--- src/rtl/coin_acceptor.sv ---
// coin_acceptor: coin-chute front end for the vending machine.
// Synchronises and debounces the four chute sensors, rejects multi-sensor
// events and holds off after each event so one coin yields one code.
// Optional feature: define COIN_COUNT_EN to add the total_cents accumulator.
//
// Handshake: there is none. coin and reject are one-cycle pulses with no
// back-pressure; the consumer must sample them every cycle.
module coin_acceptor #(
    parameter int DEBOUNCE_CYCLES = 4,
    parameter int HOLDOFF_CYCLES  = 8
) (
    input  logic        clk,
    input  logic        reset,
    input  logic [3:0]  sense,
    output logic [4:0]  coin,
    output logic        reject,
    output logic        busy
`ifdef COIN_COUNT_EN
    ,
    output logic [15:0] total_cents
`endif
);

    localparam int CW = (DEBOUNCE_CYCLES > 1) ? $clog2(DEBOUNCE_CYCLES) : 1;
    localparam int HW = (HOLDOFF_CYCLES > 1) ? $clog2(HOLDOFF_CYCLES) : 1;
    localparam logic [CW-1:0] CNT_LAST  = CW'(DEBOUNCE_CYCLES - 1);
    localparam logic [HW-1:0] HCNT_LAST = HW'(HOLDOFF_CYCLES - 1);

    typedef enum logic [2:0] {
        IDLE    = 3'd0,
        QUALIFY = 3'd1,
        EMIT    = 3'd2,
        REJECT  = 3'd3,
        HOLDOFF = 3'd4
    } state_t;

    state_t          state_q, state_d;
    logic [3:0]      s_meta_q, s_sync_q;
    logic [3:0]      pat_q, pat_d;
    logic [CW-1:0]   cnt_q, cnt_d;
    logic [HW-1:0]   hcnt_q, hcnt_d;
    logic [4:0]      coin_q;
    logic            reject_q;
    logic            busy_q;

    // A pattern is accepted only if exactly one sensor is set.
    function automatic logic is_one_hot(input logic [3:0] p);
        return (p != 4'd0) && ((p & (p - 4'd1)) == 4'd0);
    endfunction

    // Two-flop synchroniser for the asynchronous sensor levels.
    always_ff @(posedge clk) begin
        if (!reset) begin
            s_meta_q <= 4'd0;
            s_sync_q <= 4'd0;
        end else begin
            s_meta_q <= sense;
            s_sync_q <= s_meta_q;
        end
    end

    // FSM state, latched pattern and counters.
    always_ff @(posedge clk) begin
        if (!reset) begin
            state_q <= IDLE;
            pat_q   <= 4'd0;
            cnt_q   <= '0;
            hcnt_q  <= '0;
        end else begin
            state_q <= state_d;
            pat_q   <= pat_d;
            cnt_q   <= cnt_d;
            hcnt_q  <= hcnt_d;
        end
    end

    // Next-state logic: qualify a stable pattern, emit or reject, then hold off.
    always_comb begin
        state_d = state_q;
        pat_d   = pat_q;
        cnt_d   = cnt_q;
        hcnt_d  = hcnt_q;
        unique case (state_q)
            IDLE: begin
                if (s_sync_q != 4'd0) begin
                    pat_d   = s_sync_q;
                    cnt_d   = CW'(1);
                    state_d = QUALIFY;
                end
            end
            QUALIFY: begin
                if (s_sync_q != pat_q) begin
                    // Glitch or pattern change: drop it without output.
                    state_d = IDLE;
                end else if (cnt_q == CNT_LAST) begin
                    state_d = is_one_hot(pat_q) ? EMIT : REJECT;
                end else begin
                    cnt_d = cnt_q + CW'(1);
                end
            end
            EMIT, REJECT: begin
                hcnt_d  = '0;
                state_d = HOLDOFF;
            end
            HOLDOFF: begin
                if (s_sync_q != 4'd0) begin
                    // Coin still in the chute or chattering: restart the wait.
                    hcnt_d = '0;
                end else if (hcnt_q == HCNT_LAST) begin
                    state_d = IDLE;
                end else begin
                    hcnt_d = hcnt_q + HW'(1);
                end
            end
            default: state_d = IDLE;
        endcase
    end

    // Registered Moore outputs decoded from the next state.
    always_ff @(posedge clk) begin
        if (!reset) begin
            coin_q   <= 5'd0;
            reject_q <= 1'b0;
            busy_q   <= 1'b0;
        end else begin
            coin_q   <= (state_d == EMIT) ? {1'b0, pat_d} : 5'd0;
            reject_q <= (state_d == REJECT);
            busy_q   <= (state_d != IDLE);
        end
    end

    assign coin   = coin_q;
    assign reject = reject_q;
    assign busy   = busy_q;

`ifdef COIN_COUNT_EN
    logic [15:0] total_q;
    logic [6:0]  coin_value;
    logic [16:0] total_sum;

    // Cent value of the pattern currently being emitted.
    always_comb begin
        coin_value = 7'd0;
        unique case (pat_q)
            4'b0001: coin_value = 7'd25;
            4'b0010: coin_value = 7'd50;
            4'b0100: coin_value = 7'd75;
            4'b1000: coin_value = 7'd100;
            default: coin_value = 7'd0;
        endcase
        total_sum = {1'b0, total_q} + {10'd0, coin_value};
    end

    // Saturating accumulator, updated on the edge that leaves EMIT.
    always_ff @(posedge clk) begin
        if (!reset) begin
            total_q <= 16'd0;
        end else if (state_q == EMIT) begin
            total_q <= total_sum[16] ? 16'hFFFF : total_sum[15:0];
        end
    end

    assign total_cents = total_q;
`endif

endmodule

--- config.mk ---
export PLATFORM = ihp-sg13g2
export DESIGN_NAME = coin_acceptor
export DESIGN_NICKNAME = d
export VERILOG_FILES = /design/src/rtl/coin_acceptor.sv
export SDC_FILE = /design/constraint.sdc
export NUM_CORES = 1
export LEC_CHECK = 0
export CAP_MARGIN = 20
export CORE_AREA = 24 24 87 90
export CTS_CLUSTER_DIAMETER = 60
export CTS_CLUSTER_SIZE = 6
export DETAILED_ROUTE_END_ITERATION = 10
export DIE_AREA = 0 0 111 114
export DONT_BUFFER_PORTS = 1
export PLACE_DENSITY = 0.83
export SLEW_MARGIN = 10
export SYNTH_ARGS = -nofsm -noshare
export SYNTH_HDL_FRONTEND = slang
export SYNTH_SLANG_ARGS = --single-unit
--- constraint.sdc ---
create_clock -name clk -period 2.3 [get_ports clk]
set_input_delay 0.115 -clock clk [delete_from_list [all_inputs] [get_ports clk]]
set_output_delay 0.115 -clock clk [all_outputs]
set_load 0.02 [all_outputs]
--- ihp-sg13g2_excerpts/config.mk ---
# From ihp-sg13g2/config.mk (excerpt)
# A value set with ?= is a default, which the design's own settings replace.
export DONT_USE_CELLS += \
sg13g2_lgcp_1 \
sg13g2_sighold \
sg13g2_slgcp_1 \
sg13g2_dfrbp_2
export IO_PLACER_V ?= Metal2
export IO_PLACER_H ?= Metal3
export MIN_ROUTING_LAYER    ?= Metal2
export MAX_ROUTING_LAYER    ?= Metal5
--- ihp-sg13g2_excerpts/tech.lef ---
# From ihp-sg13g2/lef/sg13g2_tech.lef (excerpt)
LAYER Metal1
  TYPE ROUTING ;
  DIRECTION HORIZONTAL ;
  PITCH 0.42 ;
  WIDTH 0.16 ;
END Metal1
LAYER Metal2
  TYPE ROUTING ;
  DIRECTION VERTICAL ;
  PITCH 0.48 ;
  WIDTH 0.20 ;
END Metal2
LAYER Metal3
  TYPE ROUTING ;
  DIRECTION HORIZONTAL ;
  PITCH 0.42 ;
  WIDTH 0.20 ;
END Metal3
LAYER Metal4
  TYPE ROUTING ;
  DIRECTION VERTICAL ;
  PITCH 0.48 ;
  WIDTH 0.20 ;
END Metal4
LAYER Metal5
  TYPE ROUTING ;
  DIRECTION HORIZONTAL ;
  PITCH 0.42 ;
  WIDTH 0.20 ;
END Metal5
# From ihp-sg13g2/lef/sg13g2_stdcell.lef (excerpt)
SITE CoreSite
  CLASS CORE ;
  SIZE 0.48 BY 3.78 ;
END CoreSite
--- ihp-sg13g2_excerpts/setRC.tcl ---
# From ihp-sg13g2/setRC.tcl (excerpt)
# Resistance in kohm and capacitance in pF, per um of wire. Final timing uses extracted values instead.
set_layer_rc -layer Metal2 -resistance 2.53519E-03 -capacitance 1.69121E-04
set_layer_rc -layer Metal3 -resistance 1.54329E-03 -capacitance 1.82832E-04
set_layer_rc -layer Metal4 -resistance 6.31424E-04 -capacitance 1.66454E-04
set_layer_rc -layer Metal5 -resistance 6.84051E-04 -capacitance 8.57431E-05
set_wire_rc -signal -resistance 2.07259E-03 -capacitance 1.73072E-04
set_wire_rc -clock -resistance 2.48603E-03 -capacitance 1.44812E-04
--- ihp-sg13g2_excerpts/cells.lib ---
/* Parts of the Liberty data used for synthesis and timing (excerpt, values as in the source). It
   holds, for a selection of cell families, the type with the most total area after synthesis of run
   1. Some cells of the worst setup path after synthesis of run 1 are included. Delay tables are
   given for some arcs of that path. Other cells, attributes and tables are omitted. */
/* ihp-sg13g2/lib/sg13g2_stdcell_typ_1p20V_25C.lib */
library (sg13g2_stdcell_typ_1p20V_25C) {
  delay_model : table_lookup;
  capacitive_load_unit (1,pf);
  leakage_power_unit : "1pW";
  time_unit : "1ns";
  voltage_unit : "1V";
  nom_temperature : 25;
  nom_voltage : 1.2;
  operating_conditions (sg13g2_stdcell_typ_1p20V_25C) {
    process : 1;
    temperature : 25;
    voltage : 1.2;
  }
  lu_table_template (TIMING_DELAY_7x7ds1) {
    variable_1 : input_net_transition;
    variable_2 : total_output_net_capacitance;
  }
  cell (sg13g2_a22oi_1) {
    area : 10.8486;
    cell_leakage_power : 138.865;
    pin (Y) {
      direction : "output";
      function : "!((A1*A2)+(B1*B2))";
    }
    pin (A1) {
      direction : "input";
      capacitance : 0.00310361;
      rise_capacitance : 0.00308057;
      fall_capacitance : 0.00312665;
    }
    pin (A2) {
      direction : "input";
      capacitance : 0.00309569;
      rise_capacitance : 0.00314706;
      fall_capacitance : 0.00304433;
    }
    pin (B1) {
      direction : "input";
      capacitance : 0.00303787;
      rise_capacitance : 0.00317505;
      fall_capacitance : 0.0029007;
    }
    pin (B2) {
      direction : "input";
      capacitance : 0.00301539;
      rise_capacitance : 0.00307879;
      fall_capacitance : 0.002952;
    }
  }
  cell (sg13g2_and2_1) {
    area : 9.072;
    cell_leakage_power : 137.61;
    pin (X) {
      direction : "output";
      function : "(A*B)";
    }
    pin (A) {
      direction : "input";
      capacitance : 0.00254256;
      rise_capacitance : 0.00254437;
      fall_capacitance : 0.00254074;
    }
    pin (B) {
      direction : "input";
      capacitance : 0.00253612;
      rise_capacitance : 0.0025895;
      fall_capacitance : 0.00248274;
    }
  }
  cell (sg13g2_dfrbpq_1) {
    area : 48.9888;
    cell_leakage_power : 510.516;
    pin (Q) {
      direction : "output";
      function : "IQ";
      timing () {
        related_pin : "CLK";
        timing_sense : non_unate;
        timing_type : rising_edge;
        cell_fall (TIMING_DELAY_7x7ds1) {
          index_1 ("0.0186, 0.0966, 0.174, 0.3294, 0.6408, 1.263, 2.5074");
          index_2 ("0.001, 0.0234, 0.039, 0.0648, 0.108, 0.18, 0.3");
          values ( \
            "0.154285, 0.209118, 0.243731, 0.300859, 0.396453, 0.555453, 0.820278", \
            "0.191894, 0.246853, 0.281603, 0.338701, 0.434144, 0.593605, 0.857955", \
            "0.217177, 0.272107, 0.306819, 0.363899, 0.459339, 0.618299, 0.883161", \
            "0.253708, 0.308658, 0.343414, 0.400468, 0.495945, 0.654813, 0.919667", \
            "0.304544, 0.359502, 0.394272, 0.451322, 0.546755, 0.705678, 0.97054", \
            "0.373717, 0.428682, 0.463415, 0.520528, 0.615938, 0.774976, 1.03977", \
            "0.460282, 0.51517, 0.549932, 0.607023, 0.702482, 0.861511, 1.12629" \
          );
        }
      }
    }
    pin (CLK) {
      direction : "input";
      capacitance : 0.00276968;
      rise_capacitance : 0.00296935;
      fall_capacitance : 0.00253673;
    }
    pin (D) {
      direction : "input";
      capacitance : 0.00141962;
      rise_capacitance : 0.00140953;
      fall_capacitance : 0.00142972;
    }
    pin (RESET_B) {
      direction : "input";
      capacitance : 0.00508666;
      rise_capacitance : 0.00509659;
      fall_capacitance : 0.00507838;
    }
    ff (IQ,IQN) {
      clear : "RESET_B'";
      clocked_on : "CLK";
      next_state : "D";
    }
  }
  cell (sg13g2_nand4_1) {
    area : 10.8864;
    pin (Y) {
      direction : "output";
      function : "!(A*B*C*D)";
      timing () {
        related_pin : "D";
        timing_sense : negative_unate;
        timing_type : combinational;
        cell_fall (TIMING_DELAY_7x7ds1) {
          index_1 ("0.0186, 0.0966, 0.174, 0.3294, 0.6408, 1.263, 2.5074");
          index_2 ("0.001, 0.0234, 0.039, 0.0648, 0.108, 0.18, 0.3");
          values ( \
            "0.0829563, 0.26089, 0.383439, 0.585524, 0.924268, 1.4886, 2.429", \
            "0.108794, 0.289985, 0.412895, 0.615797, 0.954387, 1.51909, 2.45905", \
            "0.1265, 0.313436, 0.436884, 0.639755, 0.978807, 1.54337, 2.48389", \
            "0.15249, 0.354015, 0.480567, 0.684932, 1.02435, 1.58912, 2.53059", \
            "0.187634, 0.422377, 0.557601, 0.77073, 1.11463, 1.68012, 2.62139", \
            "0.228723, 0.531543, 0.685669, 0.918641, 1.28188, 1.86062, 2.80524", \
            "0.284925, 0.693449, 0.885356, 1.15815, 1.56272, 2.18255, 3.1595" \
          );
        }
      }
    }
    pin (A) {
      direction : "input";
      capacitance : 0.00287103;
      rise_capacitance : 0.00290247;
      fall_capacitance : 0.00283958;
    }
    pin (B) {
      direction : "input";
      capacitance : 0.00301034;
      rise_capacitance : 0.00310698;
      fall_capacitance : 0.00291369;
    }
    pin (C) {
      direction : "input";
      capacitance : 0.00302907;
      rise_capacitance : 0.00313842;
      fall_capacitance : 0.00291972;
    }
    pin (D) {
      direction : "input";
      capacitance : 0.00299934;
      rise_capacitance : 0.00312127;
      fall_capacitance : 0.00287742;
    }
  }
  cell (sg13g2_nor2_1) {
    area : 7.2576;
    cell_leakage_power : 82.9235;
    pin (Y) {
      direction : "output";
      function : "!(A+B)";
    }
    pin (A) {
      direction : "input";
      capacitance : 0.00304068;
      rise_capacitance : 0.00301218;
      fall_capacitance : 0.00306918;
    }
    pin (B) {
      direction : "input";
      capacitance : 0.00291906;
      rise_capacitance : 0.00299277;
      fall_capacitance : 0.00284534;
    }
  }
  cell (sg13g2_xor2_1) {
    area : 14.5152;
    cell_leakage_power : 184.817;
    pin (X) {
      direction : "output";
      function : "(A^B)";
    }
    pin (A) {
      direction : "input";
      capacitance : 0.00574527;
      rise_capacitance : 0.00581365;
      fall_capacitance : 0.00567688;
    }
    pin (B) {
      direction : "input";
      capacitance : 0.00513561;
      rise_capacitance : 0.00521677;
      fall_capacitance : 0.00505445;
    }
  }
}
==> Cells and area after synthesis of run 1, for the excerpt's cell types <==
{ "synth_cells_by_type": {"columns": ["cell", "n", "area_um2"], "rows": [
  ["dfrbpq_1", 26, 1273.7],
  ["and2_1", 11, 99.8],
  ["xor2_1", 5, 72.6],
  ["nor2_1", 9, 65.3],
  ["a22oi_1", 6, 65.1],
  ["nand4_1", 3, 32.7],
  ["other types (21)", 54, 537.1],
  ["total", 114, 2146.2]
]} }

==> Cell delays on the worst setup path before layout of run 1 <==
OpenSTA, ideal clock, no wires.
{ "synth_launch": {"kind": "register -> register", "launch_clock_arrival_ns": 0.0000} }
{ "synth_path_arcs": {"columns": ["cell", "pins", "edges", "input_transition_ns", "load_cap_pF", "cell_delay_ns", "out_arrival_ns"], "rows": [
  ["dfrbpq_1", "CLK to Q", "rise to fall", 0.0000, 0.0162, 0.1824, 0.1824],
  ["xor2_1", "B to X", "fall to fall", 0.0580, 0.0054, 0.1087, 0.2912],
  ["nor4_2", "D to Y", "fall to rise", 0.0613, 0.0150, 0.1606, 0.4517],
  ["nand4_1", "D to Y", "rise to fall", 0.1878, 0.0178, 0.2704, 0.7221],
  ["nor3_1", "A to Y", "fall to rise", 0.2318, 0.0014, 0.1295, 0.8516]
]} }
{ "synth_path_end": {"arrival_time_ns": 0.8516, "t_required_ns": 2.1665, "slack_ns": 1.3148} }

==> flow_metrics.py, run 1 <==
metrics = {
    "run_status": {
        "status": "finished, final reports clean",
    },
    "critical_path": {
        "startpoint": "pat_q[3]$_SDFF_PN0_",
        "reg2reg_to": "coin[1]$_SDFF_PN0_",
        "rr_worst_depth": 4,
        "critPathCapture": "coin[1]$_SDFF_PN0_",
        "critPathCaptureType": "register",
        "worstPathRequired_ns": 2.36,
        "worstPathArrival_ns": 1.21,
        "r2r-start": "pat_q[3]$_SDFF_PN0_",
        "worstSetupPathType": "register to register",
        "start_kind": "register",
        "worstPathMaxFanout": 6,
        "reg2reg_slack_ns": 1.15,
    },
    "yosys": {
        "yosysTopAreaCell": "dfrbpq_1",
        "synth_area_leaders": "dfrbpq_1 59%, and2_1 4.6%, xor2_1 3.4%",
        "syn_inst": 114,
        "yosysMostFrequentCell": "dfrbpq_1",
        "yosysTopAreaCellShare_pct": 59.3,
        "syn_area_um2": 2150,
        "yosysWarnings": 1,
        "ys_seq_area_share_pct": 59.3,
        "syn_avg_cell_area_um2": 18.8,
        "synthMuxAreaShare_pct": 0.845,
        "ys_seq_elements": 26,
        "synth_compound_area_share_pct": 8.87,
        "synthXorXnorAreaFrac_pct": 4.06,
        "synth_common_cells": "26 x dfrbpq_1, 11 x and2_1, 9 x nor2_1",
        "ys_types": 27,
        "synth-simple-area-share_pct": 23.0,
        "yosys_most_used_dff": "dfrbpq_1",
        "synth_comb_area_leader": "simple AND/OR/NAND/NOR gates",
    },
    "power": {
        "power.density_nw_per_um2": 334,
        "comb_power_share_pct": 6.5,
        "finalPower_mw": 0.817,
        "power.share.clock_pct": 15.9,
        "ir_drop_mv": 2.90,
        "p_leak_nw": 96.4,
        "power_switching_mw": 0.124,
        "swShare_pct": 15.2,
        "intPower_mw": 0.693,
        "seq_power_share_pct": 77.5,
    },
    "routing": {
        "vias": 849,
        "routed_wl_mm": 2.92,
        "wl_per_cell_um": 19.6,
        "drt_first_pass_iters": 4,
        "wl_metal4_um": 86,
        "drtIter0Drc": 66,
        "ant_nets": 0,
        "wl_metal2_mm": 1.64,
        "via_per_inst": 5.70,
        "metal3_length_mm": 1.18,
        "drcViolationCount": 0,
    },
    "global_routing": {
        "grt_pass1_wl_mm": 4.72,
        "globalRouteOverflowTotal": 0,
        "grt_pass1_vias": 790,
        "antenna_found_initial": 0,
        "track_usage_pct": 3.47,
        "grt_max_degree": 9,
    },
    "sta": {
        "final.setup.tns_ns": 0,
        "tightest_slew_ns": 0.374,
        "hold_violations": 0,
        "fmax_ghz": 0.870,
        "rsz0062_at_grt": "false",
        "clock_skew_ns": 0.0105,
        "slew_viol_final": 0,
        "fin_crit_ns": 1.15,
        "finalSetupViolCount": 0,
        "finalCritPeriodShare_pct": 50.0,
        "drv_fanout": 0,
        "slew_headroom_pct": 85.1,
    },
    "floorplan": {
        "die_w_um": 111,
        "die_h_um": 114,
        "dieArea_um2": 12700,
        "initial_core_util_pct": 56.4,
        "ios": 13,
        "core_area_um2": 3800,
        "nWellTaps": 0,
        "rows": 16,
    },
    "placement": {
        "io_buffers": 0,
        "post-dp-hpwl_mm": 2.19,
        "place_congestion": 0.483,
        "dpl_cell_area_um2": 2310,
        "place_inst": 137,
    },
    "clock_network": {
        "root_buffer": "buf_2",
        "cts_sinks": 26,
        "post_cts.repair.setup_buffers": 0,
        "cts_tree": "done",
        "ctsLongestPathBuffers": 2,
        "cts_max_level": 2,
        "numCtsBuffers": 5,
        "clk_pin_slew_worst_paths_ns": 0.07,
        "clock_latency_ns": 0.20,
    },
    "cells_and_area": {
        "diodes": 0,
        "fin_nets": 155,
        "layout-drive-gt1-share_pct": 6.04,
        "area_growth_pct": 13.9,
        "finalNonFillerCells": 149,
        "design_area_um2": 2440,
    },
    "worst_hold_path": {
        "hp-class": "input port to register",
    },
    "job": {
        "max-cap-violations": 0,
    },
}
-- how the worst min path moves through the flow --
stage	startpoint	to	slack, ns	cells past startpoint
finish	reset	pat_q[0]$_SDFF_PN0_	0.06	2
global route	reset	pat_q[0]$_SDFF_PN0_	0.05	2
detailed placement	reset	s_sync_q[0]$_SDFF_PN0_	0.21	1
CTS	reset	pat_q[0]$_SDFF_PN0_	0.05	2
global placement	reset	s_meta_q[3]$_SDFF_PN0_	0.21	1
floorplan	sense[0]	s_meta_q[0]$_SDFF_PN0_	0.21	1
-- placed cells by master (no fill, tap or decap), types with 5 or more instances in the layout --
cell,n
dfrbpq_1,26
tiehi,26
and2_1,11
nor2_1,9
inv_1,8
a22oi_1,6
a21oi_1,6
xor2_1,5
nor3_1,5
buf_2,5
dlygate4sd3_1,5
-- sequential cells by signal (all words and copies together) (netlist names) --
register	cells
coin	4
s_sync_q	4
busy	1
hcnt_q	3
s_meta_q	4
reject	1
state_q	3
pat_q	4
cnt_q	2
-- cell type report --
class | instances | area, um2
fill | 183 | 1360
sequential | 26 | 1270
multi-input combinational | 76 | 789
tie | 27 | 196
timing repair buffer | 7 | 96.2
clock buffer | 5 | 45.4
inverter | 6 | 32.7
clock inverter | 2 | 10.9
-- timing repair --
item	4_1_cts	5_1_grt
hold buffers	5	0
resized for setup	0	0
hold endpoints to repair	8	0
setup endpoints to repair	0	0
-- metrics by stage --
step | hold WS (ns) | util, % | worst slack [ns]
after CTS | 0.0524 | 64.3 | 1.15
after detailed placement | 0.206 | 60.6 | 1.18
final | 0.0578 | 64.3 | 1.15
after global placement | 0.206 | 60.6 | 1.19
after floorplan | 0.206 | - | 1.31
after global routing | 0.0532 | 64.3 | 1.01
-- logic make-up (layout without fill, tap and decap cells) --
family / count (synthesis) / after routing
AND/OR/NAND/NOR: 51 / 51
flip-flops: 26 / 26
AO/OA/AOI/OAI: 18 / 18
buffers and inverters: 10 / 20
XOR/XNOR: 6 / 6
other: 2 / 27
multiplexers: 1 / 1
-- power by group through the flow --
stage,Sequential [mW],Clock (mW),Combinational (mW)
after global placement,0.644,0,0.0448
after floorplan,0.643,0,0.0402
after detailed placement,0.645,0,0.0458
after global routing,0.632,0.155,0.0594
after CTS,0.633,0.136,0.0520
final,0.633,0.130,0.0534
-- routing by layer --
| layer | track usage, % | share of wire [%] | vias to the layer above |
|---|---|---|---|
| Metal1 | - | - | 457 |
| Metal2 | 9.60 | 56 | 370 |
| Metal3 | 4.92 | 40 | 20 |
| Metal4 | 0 | 2.9 | 2 |
| Metal5 | 0 | 0.45 | - |
-- critical path, stage by stage (launching register included) --
cell and delay, ns:
dfrbpq_1 0.23, xor2_1 0.12, nor4_2 0.20, nand4_1 0.31
nor3_1 0.15
(Power assumes the default switching activity.)
==> run 2, diff against run 1 <==
Clock period 2.3 ns to 1.1 ns, I/O delays scaled along.
==> flow_metrics.py, run 2 (synthesized netlist as in run 1, its figures left out) <==
metrics = {
    "sta": {
        "final.setup.tns_ns": 0,
        "fmax_ghz": 0.968,
        "tightest_slew_ns": 0.213,
        "slew_viol_final": 0,
        "clock_skew_ns": 0.00718,
        "setup_slack_ns": 0.0665,
        "finalSetupViolCount": 0,
        "hold_violations": 0,
        "fin_crit_ns": 1.03,
        "finalCritPeriodShare_pct": 94.0,
        "drv_fanout": 0,
        "rsz0062_at_grt": "true",
        "slew_headroom_pct": 91.5,
    },
    "critical_path": {
        "cp.depth": 5,
        "start_kind": "register",
        "worstPathArrival_ns": 1.10,
        "rr_worst_depth": 5,
        "critPathCapture": "cnt_q[0]$_SDFFE_PN0P_",
        "worstSetupPathType": "register to register",
        "timing.critical_path.buf_inv": 1,
        "path_cells": "xor2_1 > nor4_2 > buf_2 > a22oi_1 > a221oi_1",
        "worstPathRequired_ns": 1.16,
        "r2r-start": "s_sync_q[3]$_SDFF_PN0_",
        "crit_family": "compound AO/OA/AOI/OAI gates",
        "reg2reg_to": "cnt_q[0]$_SDFFE_PN0P_",
        "worstPathMaxFanout": 4,
        "reg2reg_slack_ns": 0.07,
        "critPathCaptureType": "register",
        "startpoint": "s_sync_q[3]$_SDFF_PN0_",
        "critPathMaxStageDelay_ns": 0.21,
        "slowest_stage": "dfrbpq_2",
    },
    "clock_network": {
        "numCtsBuffers": 5,
        "ctsLongestPathBuffers": 2,
        "root_buffer": "buf_2",
        "clk_pin_slew_worst_paths_ns": 0.07,
        "cts_sinks": 26,
        "cts_tree": "done",
        "cts_max_level": 2,
        "clock_latency_ns": 0.20,
    },
    "placement": {
        "io_buffers": 0,
        "dp_slack_ns": 0.0621,
        "post-dp-hpwl_mm": 2.49,
        "place_inst": 142,
        "place_congestion": 0.487,
    },
    "floorplan": {
        "nWellTaps": 0,
        "dieArea_um2": 12700,
        "die_h_um": 114,
        "ios": 13,
        "initial_core_util_pct": 56.4,
        "die_w_um": 111,
        "rows": 16,
        "core_area_um2": 3800,
    },
    "routing": {
        "via_per_inst": 5.50,
        "drt_first_pass_iters": 4,
        "routed_wl_mm": 3.25,
        "ant_nets": 0,
        "drcViolationCount": 0,
        "drtIter0Drc": 102,
        "vias": 869,
        "wl_per_cell_um": 20.6,
    },
    "global_routing": {
        "grt_pass1_vias": 815,
        "track_usage_pct": 3.71,
        "globalRouteOverflowTotal": 0,
        "antenna_found_initial": 0,
        "grt_pass1_wl_mm": 5.05,
        "grt_max_degree": 9,
    },
    "cells_and_area": {
        "area_growth_pct": 18.2,
        "diodes": 0,
        "mostFrequentLayoutCell": "tiehi",
        "mostFrequentLayoutCells": "26 x tiehi, 23 x dfrbpq_1, 11 x and2_1",
        "finalNonFillerCells": 158,
        "layout-drive-gt1-share_pct": 10.1,
        "final_core_util_pct": 66.7,
        "fin_nets": 164,
    },
    "job": {
        "max-cap-violations": 0,
    },
    "run_status": {
        "status": "finished, final reports clean",
    },
    "power": {
        "ir_drop_mv": 3.62,
        "p_leak_nw": 91.2,
        "power.density_nw_per_um2": 682,
    },
    "worst_hold_path": {
        "hp-class": "input port to register",
    },
}
==> run 2: cell types whose count changed in the layout (fill, tap and decap cells not counted), sizes merged <==
cell,delta
dlygate4sd3,+1
buf,+8
==> run 2: per-layer routing <==
metal	global-route usage, %	wire (um)
Metal5	0	0
Metal4	0	158
Metal3	4.97	1270
Metal2	10.7	1820
==> run 2: per-stage QoR <==
stage | area (um2) | power (mW) | hold slack (ns)
final | 2540 | 1.73 | 0.0650
after global routing | 2540 | 1.79 | 0.0439
after CTS | 2480 | 1.73 | 0.0144
after detailed placement | 2340 | 1.45 | 0.147
after global placement | 2340 | 1.45 | 0.147
after floorplan | 2330 | 1.43 | 0.146
==> run 2: worst reg2reg max path: cells and delay by family, from the launching register on <==
kind | cells | stage delay (ns)
buffers and inverters | 1 | 0.13
AO/OA/AOI/OAI | 2 | 0.27
flip-flops | 1 | 0.21
XOR/XNOR | 1 | 0.11
AND/OR/NAND/NOR | 1 | 0.18
==> run 2: worst min-delay path by stage <==
stage,to,cells past startpoint,start
after floorplan,s_meta_q[0]$_SDFF_PN0_,1,sense[0]
after global placement,s_meta_q[2]$_SDFF_PN0_,1,reset
after detailed placement,s_sync_q[1]$_SDFF_PN0_,1,reset
after CTS,state_q[0]$_SDFF_PN0_,2,reset
after global routing,state_q[1]$_SDFF_PN0_,3,reset
final,state_q[1]$_SDFF_PN0_,3,reset
==> run 2: timing repair <==
item / 4_1_cts / 5_1_grt
endpoints found under the hold margin: 8 / 1
setup endpoints to repair: 0 / 8
hold buffers: 5 / 1
setup buffers: 0 / 3
gates resized for setup: 0 / 7
==> run 2: report_power, final <==
part | total, mW | internal, mW | switching [mW]
Sequential | 1.32 | 1.31 | 0.0171
Combinational | 0.129 | 0.0553 | 0.0741
Clock | 0.276 | 0.0966 | 0.179
Total | 1.73 | 1.46 | 0.271
==> run 2: final cells by class <==
type / instances / area, um2
clock buffer: 5 / 45.4
clock inverter: 2 / 10.9
fill: 185 / 1270
inverter: 6 / 32.7
multi-input combinational: 76 / 798
sequential: 26 / 1280
tie: 27 / 196
timing repair buffer: 16 / 174
==> run 3, diff against run 2 <==
--- a/config.mk
+++ b/config.mk
@@ -8,3 +8,4 @@
 export CAP_MARGIN = 20
-export CORE_AREA = 24 24 87 90
+export CORE_MARGIN = 24
+export CORE_UTILIZATION = 54
 export CTS_CLUSTER_DIAMETER = 60
@@ -12,5 +13,4 @@
 export DETAILED_ROUTE_END_ITERATION = 10
-export DIE_AREA = 0 0 111 114
 export DONT_BUFFER_PORTS = 1
-export PLACE_DENSITY = 0.83
+export PLACE_DENSITY = 0.85
 export SLEW_MARGIN = 10
==> constraint.sdc (replaced) <==
create_clock -name clk -period 0.95 [get_ports clk]
set_input_delay 0.0475 -clock clk [delete_from_list [all_inputs] [get_ports clk]]
set_output_delay 0.0475 -clock clk [all_outputs]
set_load 0.05 [all_outputs]
==> flow_metrics.py, run 3 (synthesized netlist as in run 1, its figures left out) <==
metrics = {
    "run_status": {
        "status": "finished with violations",
        "violations": "negative setup slack",
    },
    "sta": {
        "tightest_slew_ns": 0.224,
        "setup_slack_ns": -0.0987,
        "rsz0062_at_grt": "true",
        "finalSetupViolCount": 10,
        "slew_viol_final": 0,
        "fmax_ghz": 0.954,
        "drv_fanout": 0,
        "clock_skew_ns": 0.00778,
        "hold_violations": 0,
        "finalCritPeriodShare_pct": 110,
        "fin_crit_ns": 1.05,
        "slew_headroom_pct": 91.0,
    },
    "critical_path": {
        "crit_family": "flip-flops",
        "worstPathRequired_ns": 1.01,
        "critPathCaptureType": "register",
        "start_kind": "register",
        "path_cells": "xor2_1 > nor4_2 > buf_2 > buf_1 > nand2_1 > a221oi_1",
        "worstSetupPathType": "register to register",
        "worstPathMaxFanout": 4,
        "worstPathArrival_ns": 1.10,
        "timing.critical_path.buf_inv": 2,
        "slowest_stage": "dfrbpq_2",
        "critPathMaxStageDelay_ns": 0.22,
        "cp.depth": 6,
        "rr_worst_depth": 6,
    },
    "routing": {
        "wl_per_cell_um": 20.2,
        "metal3_length_mm": 1.39,
        "wl_metal4_um": 255,
        "highest_layer": "Metal4",
        "drtIter0Drc": 63,
        "vias": 941,
        "via_per_inst": 5.38,
        "drcViolationCount": 0,
        "wl_metal2_mm": 1.88,
        "drt_first_pass_iters": 4,
        "ant_nets": 0,
        "routed_wl_mm": 3.53,
    },
    "power": {
        "finalPower_mw": 2.06,
        "p_leak_nw": 86.5,
        "power.density_nw_per_um2": 756,
        "ir_drop_mv": 5.09,
    },
    "worst_hold_path": {
        "hp-class": "input port to register",
        "holdPathStages": 2,
    },
    "clock_network": {
        "ctsLongestPathBuffers": 2,
        "cts_sinks": 26,
        "clock_latency_ns": 0.20,
        "cts_max_level": 2,
        "root_buffer": "buf_2",
        "cts_tree": "done",
        "numCtsBuffers": 5,
        "clk_pin_slew_worst_paths_ns": 0.08,
    },
    "global_routing": {
        "globalRouteOverflowTotal": 0,
        "track_usage_pct": 3.82,
        "antenna_found_initial": 0,
        "grt_max_degree": 9,
        "grt_pass1_vias": 903,
        "grt_pass1_wl_mm": 5.22,
    },
    "floorplan": {
        "initial_core_util_pct": 56.4,
        "die_h_um": 111,
        "rows": 16,
        "die_w_um": 111,
        "ios": 13,
        "core_area_um2": 3800,
        "nWellTaps": 0,
        "dieArea_um2": 12300,
    },
    "job": {
        "max-cap-violations": 0,
    },
    "cells_and_area": {
        "fin_nets": 180,
        "diodes": 0,
        "mostFrequentLayoutCell": "tiehi",
        "layout-drive-gt1-share_pct": 21.7,
        "area_growth_pct": 27.1,
        "fillCellCount": 152,
        "finalNonFillerCells": 175,
        "mostFrequentLayoutCells": "26 x tiehi, 17 x dfrbpq_1, 17 x buf_1",
    },
    "placement": {
        "place_congestion": 0.480,
        "post-dp-hpwl_mm": 2.35,
        "place_inst": 149,
        "dp_slack_ns": -0.0726,
        "io_buffers": 0,
    },
}
==> run 3: changes by cell type in the layout (fill, tap and decap cells not counted) <==
| cell | delta |
|---|---|
| dfrbpq_1 | -6 |
| nor3_1 | -3 |
| dlygate4sd3_1 | -1 |
| nor4_1 | -2 |
| buf_2 | +9 |
| nor2_1 | -1 |
| buf_1 | +9 |
| nor3_2 | +3 |
| nor2b_1 | -1 |
| dfrbpq_2 | +6 |
| nor4_2 | +2 |
| nor2b_2 | +1 |
| nor2_2 | +1 |
==> run 3: timing repair <==
| action | in CTS | in global routing |
|---|---|---|
| pin swaps | 3 | 15 |
| setup buffers | 2 | 11 |
| gates resized for setup | 13 | 12 |
| endpoints found under the hold margin | 8 | 0 |
| hold buffers | 5 | 0 |
| endpoints found under the setup margin | 11 | 17 |
==> run 3: layer usage <==
layer,up-vias,track usage (%)
Metal5,-,0
Metal2,397,10.4
Metal3,38,5.50
Metal1,506,-
Metal4,0,0
==> run 3: layout make-up <==
class                      instances  area, um2  area share, %
timing repair buffer              32        298           10.9
clock buffer                       6       52.6           1.93
clock inverter                     2       10.9          0.399
inverter                           6       32.7           1.20
tie                               27        196           7.18
sequential                        26       1290           47.3
multi-input combinational         76        849           31.1
==> run 3: stage by stage <==
stage	area, um2	utilization [%]	TNS, ns	hold WS, ns
final	2730	71.8	-0.564	0.0201
after global routing	2730	71.8	-1.46	0.0124
after CTS	2600	68.4	-0.0624	0.0153
after detailed placement	2400	63.1	-0.231	0.138
after global placement	2400	63.1	-0.0112	0.139
after floorplan	2330	-	-0.0939	0.139
==> run 3: worst paths after layout <==
kind | startpoint | end | slack (ns)
worst min register to register | s_meta_q[3]$_SDFF_PN0_ | s_sync_q[3]$_SDFF_PN0_ | 0.27
worst min-delay path | reset | pat_q[1]$_SDFF_PN0_ | 0.02
worst max-delay path | s_sync_q[3]$_SDFF_PN0_ | state_q[0]$_SDFF_PN0_ | -0.1
worst max register to register | s_sync_q[3]$_SDFF_PN0_ | state_q[0]$_SDFF_PN0_ | -0.1
==> run 3: power by group <==
part           switching [mW]  internal (mW)
Combinational           0.102         0.0863
Sequential             0.0248           1.52
Clock                   0.210          0.124
==> run 3: worst register-to-register path: stages (launching register included) <==
cell and delay (ns):
dfrbpq_2 0.22, xor2_1 0.12, nor4_2 0.13, buf_2 0.14, buf_1 0.09, nand2_1 0.07, a221oi_1 0.15
